$ cat src/rtl/test017_core.sv
// test017_core: four public 32-bit field registers plus a test(idx) method
// that overwrites the fields, reads them back, sums them and returns a pass flag.
// Ports: clk, reset (async, active-high); testN_in/testN_we/testN_out per field;
//        test_idx, test_req (level) in; test_busy, test_return out.
module test017_core (
  input  logic        clk,
  input  logic        reset,
  input  logic [31:0] test0_in,
  input  logic        test0_we,
  input  logic [31:0] test1_in,
  input  logic        test1_we,
  input  logic [31:0] test2_in,
  input  logic        test2_we,
  input  logic [31:0] test3_in,
  input  logic        test3_we,
  output logic [31:0] test0_out,
  output logic [31:0] test1_out,
  output logic [31:0] test2_out,
  output logic [31:0] test3_out,
  input  logic [31:0] test_idx,
  input  logic        test_req,
  output logic        test_busy,
  output logic        test_return
);

  typedef enum logic [2:0] {
    S_IDLE  = 3'd0,
    S_W0    = 3'd1,
    S_W1    = 3'd2,
    S_W2    = 3'd3,
    S_W3    = 3'd4,
    S_SUM   = 3'd5,
    S_CHECK = 3'd6
  } state_t;

  state_t      state;
  state_t      state_nxt;
  logic [31:0] idx;
  logic [31:0] acc;
  logic [31:0] fld [0:3];
  logic [31:0] ext_dat [0:3];
  logic [3:0]  ext_we;
  logic [3:0]  m_we;
  logic [31:0] m_dat;
  logic        chk_pass;

  assign ext_we     = {test3_we, test2_we, test1_we, test0_we};
  assign ext_dat[0] = test0_in;
  assign ext_dat[1] = test1_in;
  assign ext_dat[2] = test2_in;
  assign ext_dat[3] = test3_in;

  assign test0_out = fld[0];
  assign test1_out = fld[1];
  assign test2_out = fld[2];
  assign test3_out = fld[3];

  // Readback check: the accumulated sum plus each field against its
  // expected value, so a late external write is caught even when it does
  // not disturb the sum.
  assign chk_pass = (acc == ((idx << 2) + 32'd10)) &&
                    (fld[0] == idx + 32'd1) &&
                    (fld[1] == idx + 32'd2) &&
                    (fld[2] == idx + 32'd3) &&
                    (fld[3] == idx + 32'd4);

  always_ff @(posedge clk or posedge reset) begin
    if (reset) begin
      state <= S_IDLE;
    end else begin
      state <= state_nxt;
    end
  end

  always_comb begin
    state_nxt = state;
    m_we      = 4'b0000;
    m_dat     = 32'd0;
    test_busy = 1'b1;
    case (state)
      S_IDLE: begin
        test_busy = 1'b0;
        if (test_req) state_nxt = S_W0;
      end
      S_W0: begin
        m_we[0]   = 1'b1;
        m_dat     = idx + 32'd1;
        state_nxt = S_W1;
      end
      S_W1: begin
        m_we[1]   = 1'b1;
        m_dat     = idx + 32'd2;
        state_nxt = S_W2;
      end
      S_W2: begin
        m_we[2]   = 1'b1;
        m_dat     = idx + 32'd3;
        state_nxt = S_W3;
      end
      S_W3: begin
        m_we[3]   = 1'b1;
        m_dat     = idx + 32'd4;
        state_nxt = S_SUM;
      end
      S_SUM:   state_nxt = S_CHECK;
      S_CHECK: state_nxt = S_IDLE;
      default: begin
        test_busy = 1'b0;
        state_nxt = S_IDLE;
      end
    endcase
  end

  // Method writes take priority over an external write to the same field.
  always_ff @(posedge clk or posedge reset) begin
    if (reset) begin
      for (int i = 0; i < 4; i++) fld[i] <= 32'd0;
    end else begin
      for (int i = 0; i < 4; i++) begin
        if (m_we[i])       fld[i] <= m_dat;
        else if (ext_we[i]) fld[i] <= ext_dat[i];
      end
    end
  end

  always_ff @(posedge clk or posedge reset) begin
    if (reset) begin
      idx         <= 32'd0;
      acc         <= 32'd0;
      test_return <= 1'b0;
    end else begin
      if (state == S_IDLE && test_req) idx <= test_idx;
      if (state == S_SUM) acc <= fld[0] + fld[1] + fld[2] + fld[3];
      if (state == S_CHECK) test_return <= chk_pass;
    end
  end

endmodule

$ cat config.mk
export PLATFORM = ihp-sg13g2
export DESIGN_NAME = test017_core
export DESIGN_NICKNAME = d
export VERILOG_FILES = /design/src/rtl/test017_core.sv
export SDC_FILE = /design/constraint.sdc
export NUM_CORES = 1
export LEC_CHECK = 0
export BUFFER_PORTS_ARGS = -buffer_cell sg13g2_buf_2
export CAP_MARGIN = 20
export CORE_MARGIN = 25
export CORE_UTILIZATION = 40
export CTS_CLUSTER_SIZE = 4
export DETAILED_ROUTE_END_ITERATION = 12
export HOLD_SLACK_MARGIN = 0.1
export PLACE_DENSITY_LB_ADDON = 0.2
export SYNTH_ARGS = -nofsm -noshare
export SYNTH_HDL_FRONTEND = slang
export SYNTH_SLANG_ARGS = --single-unit
$ cat constraint.sdc
create_clock -name clk -period 11.15 [get_ports clk]
set_clock_uncertainty 0.15 [all_clocks]
set_input_delay 2.7875 -clock clk [delete_from_list [all_inputs] [get_ports clk]]
set_output_delay 2.7875 -clock clk [all_outputs]
set_load 0.03 [all_outputs]
==> flow_summary.yaml, run 1 <==
timing:
  tightest_slew_ns: 0.744
  fin_crit_ns: 4.25
  period_share_pct: 38.1
  setup_viol: 0
  holdWs_ns: 0.137
  tns_ns: 0
  hold_viol: 0
  drv_slew: 0
  rsz0062_at_grt: "false"
  slew_headroom_pct: 70.3
  max_freq_ghz: 0.235
  fanout_violations: 1
yosys:
  synth_area_mm2: 0.0337
  synthDistinctLibCells: 34
  dominantRegCellSynth: "dfrbpq_1"
  syn_inst: 2540
  synth_fp_nets: 2707
  synth-seq-area-share_pct: 28.5
  avgSynthCellArea_um2: 13.3
  yosysWarningCount: 1
  ys_ff_latch: 196
global_route:
  grt.metal2_usage_pct: 27.4
  use_metal4_pct: 0.411
  first_global_vias: 18318
  grt_pass1_wl_um: 149000
  grt_max_degree: 17
  antenna_found_initial: 0
  grt_use_total_pct: 11.5
  grt_util_metal3_pct: 18.9
  top_usage_layer: "Metal2"
  overflow: 0
route:
  drtPass1Iterations: 5
  vias: 18588
  dr_wl_metal3_um: 47800
  drc_errors: 0
  viasPerCell: 6.81
  wl_metal2_um: 50900
  wire_per_inst_um: 38.2
  metal4_wirelength_um: 5430
  wirelength_um: 104000
  drt_iter0_markers: 1195
  final_antenna_net_count: 0
clocking:
  cts_made_buffers: 49
  cts_tree: "done"
  htree_num_levels: 5
  cts_root_buffer: "buf_16"
  hold_buffers: 0
  worstSkewPairLatency_ns: 0.30
  cts_setup_buffers: 0
  clk_pin_slew_ns: 0.02
  cts_buffer_depth: 3
  cts_sinks: 196
  cts_resized: 0
layout:
  drive_gt1_share_pct: 13.0
  area_delta_synth_final_pct: 10.1
  fin_nets: 2893
  utilization_pct: 44.6
  final_common_cell: "buf_2"
  diodes: 0
  layout.cells.most_common_list: "296 x buf_2, 269 x nand2_1, 258 x nor2_1"
placed_design:
  portBuffers: 296
  gp_congestion: 0.573
  hpwlAfterDp_um: 86900
worst_setup_path:
  crit_path_start_kind: "primary input"
  endpoint_kind: "async pin"
  crit_path_start: "reset"
  worstSetupPathType: "primary input to async pin"
  worstPathArrival_ns: 4.22
  path_max_fanout: 8
  required_ns: 11.12
  r2r-start: "test1_out[10]"
floorplan:
  die_h_um: 340
  num_rows: 76
  fp.coreArea_mm2: 0.0832
  start_util_pct: 40.5
  die_area_mm2: 0.116
  die_x_um: 340
  tap_cells: 0
  ios: 297
worst_hold_path:
  hp-start: "acc[0]"
  min_path_type: "flop to flop"
outcome:
  failed_checks: "max-fanout violations"
  status: "finished, violations left"
flow_run:
  drv_cap: 0
metrics by stage:
step | instances | instance area, um^2 | worst slack (ns)
6_report | 2728 | 37100 | 6.90
5_1_grt | 2728 | 37100 | 6.74
4_1_cts | 2728 | 37100 | 6.95
3_5_place_dp | 2675 | 34800 | 6.60
3_3_place_gp | 2675 | 34800 | 6.66
2_1_floorplan | 2540 | 33700 | 4.68
worst max-delay path, cell delays in order:
cell	delay, ns
buf_2	0.06
inv_1	0.16
buf_1	0.24
buf_1	0.24
buf_1	0.25
buf_1	0.24
buf_1	0.23
Yosys cell counts, types with 2 or more instances:
cell	number	share of area [%]
nand4_1	39	1.3
buf_8	6	0.42
o21ai_1	228	6.1
a22oi_1	46	1.5
nand2_2	2	0.065
nor3_2	2	0.097
xor2_1	111	4.8
and2_1	50	1.3
and4_1	10	0.43
and3_1	25	0.94
buf_2	76	2.0
nor2b_1	42	1.1
xnor2_1	256	11
nand3b_1	15	0.57
nand3_1	60	1.6
or3_1	13	0.49
mux2_1	143	7.7
dfrbpq_1	196	29
nor2_1	258	5.6
a21oi_1	189	5.1
or4_1	8	0.34
a21oi_2	4	0.17
a221oi_1	34	1.5
buf_1	236	5.1
nand2b_1	31	0.84
nand2_1	269	5.8
inv_1	41	0.66
buf_4	17	0.73
a21o_1	38	1.4
nor3_1	44	1.2
or2_1	31	0.84
nor4_1	18	0.58
sequential cells by signal, summed over array words and instances, names as in the netlist:
signal	count
test3_out	32
idx	32
test1_out	32
test0_out	32
test2_out	32
state	3
acc	32
test_return	1
cell type report:
cell class,count,area (um^2)
sequential,196,9600
inverter,41,223
clock buffer,49,2220
fill,5154,46100
timing repair buffer,470,3950
clock inverter,4,21.8
multi-input combinational,1968,21100
kinds of logic after synthesis:
| logic type | Yosys count | synth area share (%) |
|---|---|---|
| xor gates and xnor gates | 367 | 15.8 |
| and+or+nand+nor | 918 | 23.2 |
| DFF | 196 | 28.5 |
| buffers and inverters | 376 | 8.95 |
| muxes | 143 | 7.71 |
| AOI/OAI and AO/OA | 540 | 15.8 |
final timing paths:
check | end | slack, ns | depth (start not counted)
setup / recovery | test0_out[11] | 6.90 | 7
hold / removal | acc[0] | 0.14 | 2
setup reg to reg | acc[31] | 6.97 | 15
hold reg to reg | acc[0] | 0.14 | 2
max in group clk | acc[31] | 6.97 | 15
min in group asynchronous | test1_out[31] | 2.73 | 2
metal layers:
| layer | vias up | part of all wire (%) |
|---|---|---|
| Metal5 | - | 0.16 |
| Metal4 | 14 | 5.2 |
| Metal3 | 735 | 46 |
| Metal2 | 8839 | 49 |
| Metal1 | 9000 | - |
Power of run 1 is not shown: default switching activity piles up to over one toggle a cycle in this logic, so the estimate is an artifact.
==> run 2, diff against run 1 <==
--- a/config.mk
+++ b/config.mk
@@ -5,6 +5,7 @@
 export SDC_FILE = /design/constraint.sdc
 export NUM_CORES = 1
 export LEC_CHECK = 0
+export ABC_AREA = 1
 export BUFFER_PORTS_ARGS = -buffer_cell sg13g2_buf_2
 export CAP_MARGIN = 20
 export CORE_MARGIN = 25
==> constraint.sdc (replaced) <==
create_clock -name clk -period 3.8 [get_ports clk]
set_clock_uncertainty 0.15 [all_clocks]
set_input_delay 0.95 -clock clk [delete_from_list [all_inputs] [get_ports clk]]
set_output_delay 0.95 -clock clk [all_outputs]
set_load 0.03 [all_outputs]
==> run 2 against run 1 <==
  * The flow still finishes with violations (max-fanout violations)
  * First-iteration DRC count is 1.1% higher
  * Synthesized cell count down 10%
  * Clock-buffer cell count is the same
  * Global-route usage increased by 0.63 points
  * Die area decreased by 14%
  * Highest routed layer unchanged
==> flow_summary.yaml, run 2 <==
route:
  viasPerCell: 6.43
  drc_errors: 0
  wire_per_inst_um: 36.5
  drt_iter0_markers: 1208
  drtPass1Iterations: 7
  final_antenna_net_count: 0
  wirelength_um: 94300
  vias: 16603
timing:
  tightest_slew_ns: 0.748
  fin_crit_ns: 3.49
  setup_viol: 0
  rsz0062_at_grt: "false"
  fanout_violations: 1
  tns_ns: 0
  hold_viol: 0
  drv_slew: 0
  max_freq_ghz: 0.286
  slew_headroom_pct: 70.2
  period_share_pct: 91.9
worst_hold_path:
  hold_path_depth: 2
  min_path_type: "flop to flop"
global_route:
  grt_use_total_pct: 12.1
  grt_max_degree: 17
  first_global_vias: 16252
  overflow: 0
  grt_pass1_wl_um: 131000
  antenna_found_initial: 0
floorplan:
  die_h_um: 315
  die_area_mm2: 0.0994
  die_x_um: 315
  fp.coreArea_mm2: 0.0690
  num_rows: 69
  tap_cells: 0
  start_util_pct: 40.8
  ios: 297
yosys:
  ys_ff_latch: 196
  synthTopCellsByArea: "dfrbpq_1 34%, xnor2_1 10%, nand2_1 8.3%"
  synth-seq-area-share_pct: 34.1
  synth_fp_nets: 2445
  dominantRegCellSynth: "dfrbpq_1"
  syn_inst: 2278
  yosysWarningCount: 1
  synth_area_mm2: 0.0282
  synth_top_area_share_pct: 34.1
  synthDistinctLibCells: 36
  synth_area_leader_cell: "dfrbpq_1"
  synthTopCellsByCount: "322 x nand2_1, 260 x inv_1, 243 x nor2_1, 202 x a21oi_1, 196 x dfrbpq_1"
  avgSynthCellArea_um2: 12.4
  synthMostInstantiatedCell: "nand2_1"
worst_setup_path:
  path_buf_inv: 7
  cp_top_family: "simple AND/OR/NAND/NOR gates"
  crit_path_start_kind: "flop"
  worstPathArrival_ns: 3.62
  path_depth: 26
  ff2ff_path_depth: 26
  critical-path-max-stage-delay_ns: 0.28
  slowest_stage: "dfrbpq_1"
  endpoint_kind: "flop"
  path_common_cell: "inv_2"
  worstSetupPathType: "flop to flop"
  path_max_fanout: 7
  required_ns: 3.93
placed_design:
  hpwlAfterDp_um: 79900
  postPlaceCellArea_mm2: 0.0304
  portBuffers: 296
  gp_congestion: 0.564
outcome:
  failed_checks: "max-fanout violations"
  status: "finished, violations left"
layout:
  utilization_pct: 46.3
  diodes: 0
  drive_gt1_share_pct: 16.5
  layout.cells.most_common_list: "321 x nand2_1, 300 x buf_2, 263 x inv_1"
  final_common_cell: "nand2_1"
  final_area_mm2: 0.0319
  area_delta_synth_final_pct: 13.5
  fin_nets: 2747
  fillCellCount: 4423
clocking:
  hold_buffers: 0
  cts_sinks: 196
  cts_tree: "done"
  cts_buffer_depth: 3
  cts_setup_buffers: 0
  cts_root_buffer: "buf_8"
  clk_pin_slew_ns: 0.04
  htree_num_levels: 5
  worstSkewPairLatency_ns: 0.39
  cts_made_buffers: 49
flow_run:
  drv_cap: 0
run 2: cell count changes in the layout (fill, tap and decap cells not counted), moves of 21 or more:
cell | before | now
a22oi_1 | 46 | 89
and2_1 | 50 | 10
buf_1 | 174 | 128
buf_16 | 49 | 16
buf_8 | 0 | 33
inv_1 | 45 | 263
mux2_1 | 143 | 1
nand2_1 | 269 | 321
nand2_2 | 2 | 51
nand2b_1 | 31 | 52
o21ai_1 | 228 | 174
or2_1 | 31 | 5
xnor2_1 | 256 | 194
xor2_1 | 111 | 34
run 2: routing by layer:
metal	global-route usage, %	up-vias	wire length, um
Metal1	-	8111	-
Metal2	28.3	7886	45100
Metal3	20.3	600	43900
Metal4	0.599	6	5320
Metal5	0	-	34
run 2: final cells by class:
cell class	instances	area, um^2	share of cell area [%]
Timing Repair Buffer	428	3650	11.4
Inverter	274	1540	4.81
Sequential cell	196	9600	30.1
Clock inverter	4	21.8	0.0682
Multi-Input combinational cell	1631	15600	48.9
Clock buffer	49	1500	4.71
run 2: logic make-up after synthesis:
group                     Yosys count  synth area share (%)
buffers and inverters             451                  10.4
muxes                               1                0.0645
DFF                               196                  34.1
and+or+nand+nor                   900                  26.3
AOI/OAI and AO/OA                 502                  17.3
xor gates and xnor gates          228                  11.8
run 2: per-stage QoR:
step / setup slack [ns] / cells / hold slack, ns
after floorplan: 0.804 / 2278 / 0.118
after global placement: 0.478 / 2529 / 0.132
after detailed placement: 0.368 / 2529 / 0.147
after CTS: 0.355 / 2582 / 0.157
after global routing: 0.0850 / 2582 / 0.176
final: 0.308 / 2582 / 0.159
run 2: timing repair:
action / 4_1_cts / 5_1_grt
resized for setup: 0 / 1
hold endpoints to repair: 0 / 0
endpoints found under the setup margin: 0 / 1
run 2: worst min-delay path: stages, from the launching register on:
cell	delay, ns
dfrbpq_1	0.18
nor2_1	0.06
a21oi_1	0.03
run 2: worst paths after layout:
check	slack [ns]	startpoint	end
worst min-delay path	0.16	acc[0]	acc[0]
worst max register to register	0.31	idx[2]	test_return
worst min register to register	0.16	acc[0]	acc[0]
min in group asynchronous	0.71	reset	test0_out[5]
worst max-delay path	0.31	idx[2]	test_return
max in group asynchronous	1.83	reset	test2_out[25]
Power of run 2 is left out for the same reason.
==> run 3, diff against run 2 <==
--- a/config.mk
+++ b/config.mk
@@ -9,7 +9,7 @@
 export BUFFER_PORTS_ARGS = -buffer_cell sg13g2_buf_2
 export CAP_MARGIN = 20
 export CORE_MARGIN = 25
-export CORE_UTILIZATION = 40
+export CORE_UTILIZATION = 50
 export CTS_CLUSTER_SIZE = 4
 export DETAILED_ROUTE_END_ITERATION = 12
 export HOLD_SLACK_MARGIN = 0.1
==> constraint.sdc (replaced) <==
create_clock -name clk -period 3.8 [get_ports clk]
set_clock_uncertainty 0.15 [all_clocks]
set_input_delay 0.95 -clock clk [delete_from_list [all_inputs] [get_ports clk]]
set_output_delay 0.95 -clock clk [all_outputs]
set_load 0.005 [all_outputs]
==> run 3 against run 2 <==
  * The flow still finishes with violations (max-fanout violations)
  * First-iteration DRC count up 16%
  * Maximum frequency down 0.64%
  * Routed wire length down 4.3%
  * Critical path type unchanged
  * Highest routed layer unchanged
==> flow_summary.yaml, run 3 (synthesis gave the netlist of run 2 again) <==
clocking:
  cts_buffer_depth: 3
  cts_sinks: 196
  htree_num_levels: 5
  clk_pin_slew_ns: 0.03
  cts_made_buffers: 49
  cts_resized: 0
  cts_setup_buffers: 0
  hold_buffers: 0
  cts_root_buffer: "buf_8"
  cts_tree: "done"
  worstSkewPairLatency_ns: 0.39
placed_design:
  hpwlAfterDp_um: 75500
  portBuffers: 296
  place_ws_ns: 0.371
  postPlaceCellArea_mm2: 0.0304
  gp_congestion: 0.562
timing:
  period_share_pct: 92.5
  setup_ws_ns: 0.285
  drv_slew: 0
  max_freq_ghz: 0.285
  hold_viol: 0
  slew_headroom_pct: 70.0
  setup_viol: 0
  fin_crit_ns: 3.51
  tightest_slew_ns: 0.752
  rsz0062_at_grt: "false"
  tns_ns: 0
  fanout_violations: 1
route:
  drtPass1Iterations: 5
  metal4_wirelength_um: 6570
  dr_wl_metal3_um: 41500
  wire_per_inst_um: 34.9
  drc_errors: 0
  vias: 16853
  wirelength_um: 90300
  drt_iter0_markers: 1400
  wl_metal2_um: 41900
  top_layer_used: "Metal5"
  viasPerCell: 6.52
  final_antenna_net_count: 0
global_route:
  antenna_found_initial: 0
  grt_max_degree: 17
  first_global_vias: 16135
  overflow: 0
  grt_use_total_pct: 14.0
  grt_pass1_wl_um: 128000
floorplan:
  die_x_um: 287
  die_h_um: 287
  tap_cells: 0
  num_rows: 62
  fp.coreArea_mm2: 0.0555
  die_area_mm2: 0.0825
  start_util_pct: 50.8
  ios: 297
worst_setup_path:
  worstSetupPathType: "flop to flop"
  required_ns: 3.92
  path_max_fanout: 7
  ff2ff_path_depth: 21
  endpoint_kind: "flop"
  worstPathArrival_ns: 3.63
  crit_path_start_kind: "flop"
layout:
  fin_nets: 2749
  area_delta_synth_final_pct: 13.5
  layout.cells.most_common_list: "322 x nand2_1, 297 x buf_2, 263 x inv_1"
  final_area_mm2: 0.0319
  drive_gt1_share_pct: 16.4
  final_common_cell: "nand2_1"
  diodes: 0
worst_hold_path:
  min_path_type: "flop to flop"
  hold_path_depth: 2
flow_run:
  drv_cap: 0
outcome:
  status: "finished, violations left"
  failed_checks: "max-fanout violations"
## run 3: stage by stage
step	utilization (%)	hold WS, ns	std cells
after detailed placement	54.9	0.139	2531
after global routing	57.6	0.164	2584
after floorplan	-	0.118	2278
after global placement	54.9	0.132	2531
after CTS	57.6	0.149	2584
final	57.6	0.152	2584
## run 3: critical path, stage by stage, from the launching register on
cell and delay [ns]:
dfrbpq_1 0.27, nand2_1 0.26, nor2_2 0.12, inv_1 0.10, nor2_2 0.14, inv_1 0.08, nor2_1 0.13, inv_1 0.06
nor2_1 0.12, nand3_1 0.18, nor2_1 0.11, xnor2_1 0.19, inv_1 0.06, a22oi_1 0.09, nand3_1 0.09, nor4_1 0.17
nand4_1 0.26, nor4_1 0.27, nand3_1 0.21, nor3_1 0.17, nand3_1 0.10, nand2_1 0.04
## run 3: cell type report
type,count,area (um^2)
sequential,196,9600
inverter,274,1540
multi-input combinational,1631,15600
clock buffer,49,1500
fill,3226,23500
timing repair buffer,430,3660
clock inverter,4,21.8
## run 3: worst paths after layout
kind,from,to,slack [ns]
min in group asynchronous,reset,test0_out[8],0.95
max in group asynchronous,reset,test3_out[30],1.92
worst max-delay path,idx[2],test_return,0.29
worst min register to register,acc[1],acc[1],0.15
worst min-delay path,acc[1],acc[1],0.15
worst max register to register,idx[2],test_return,0.29
## run 3: metal layers
metal   up-vias  GRT usage (%)
Metal1     8110              -
Metal2     7902           32.8
Metal3      820           23.3
Metal4       21          0.850
Metal5        -              0
Power of run 3 is left out for the same reason.
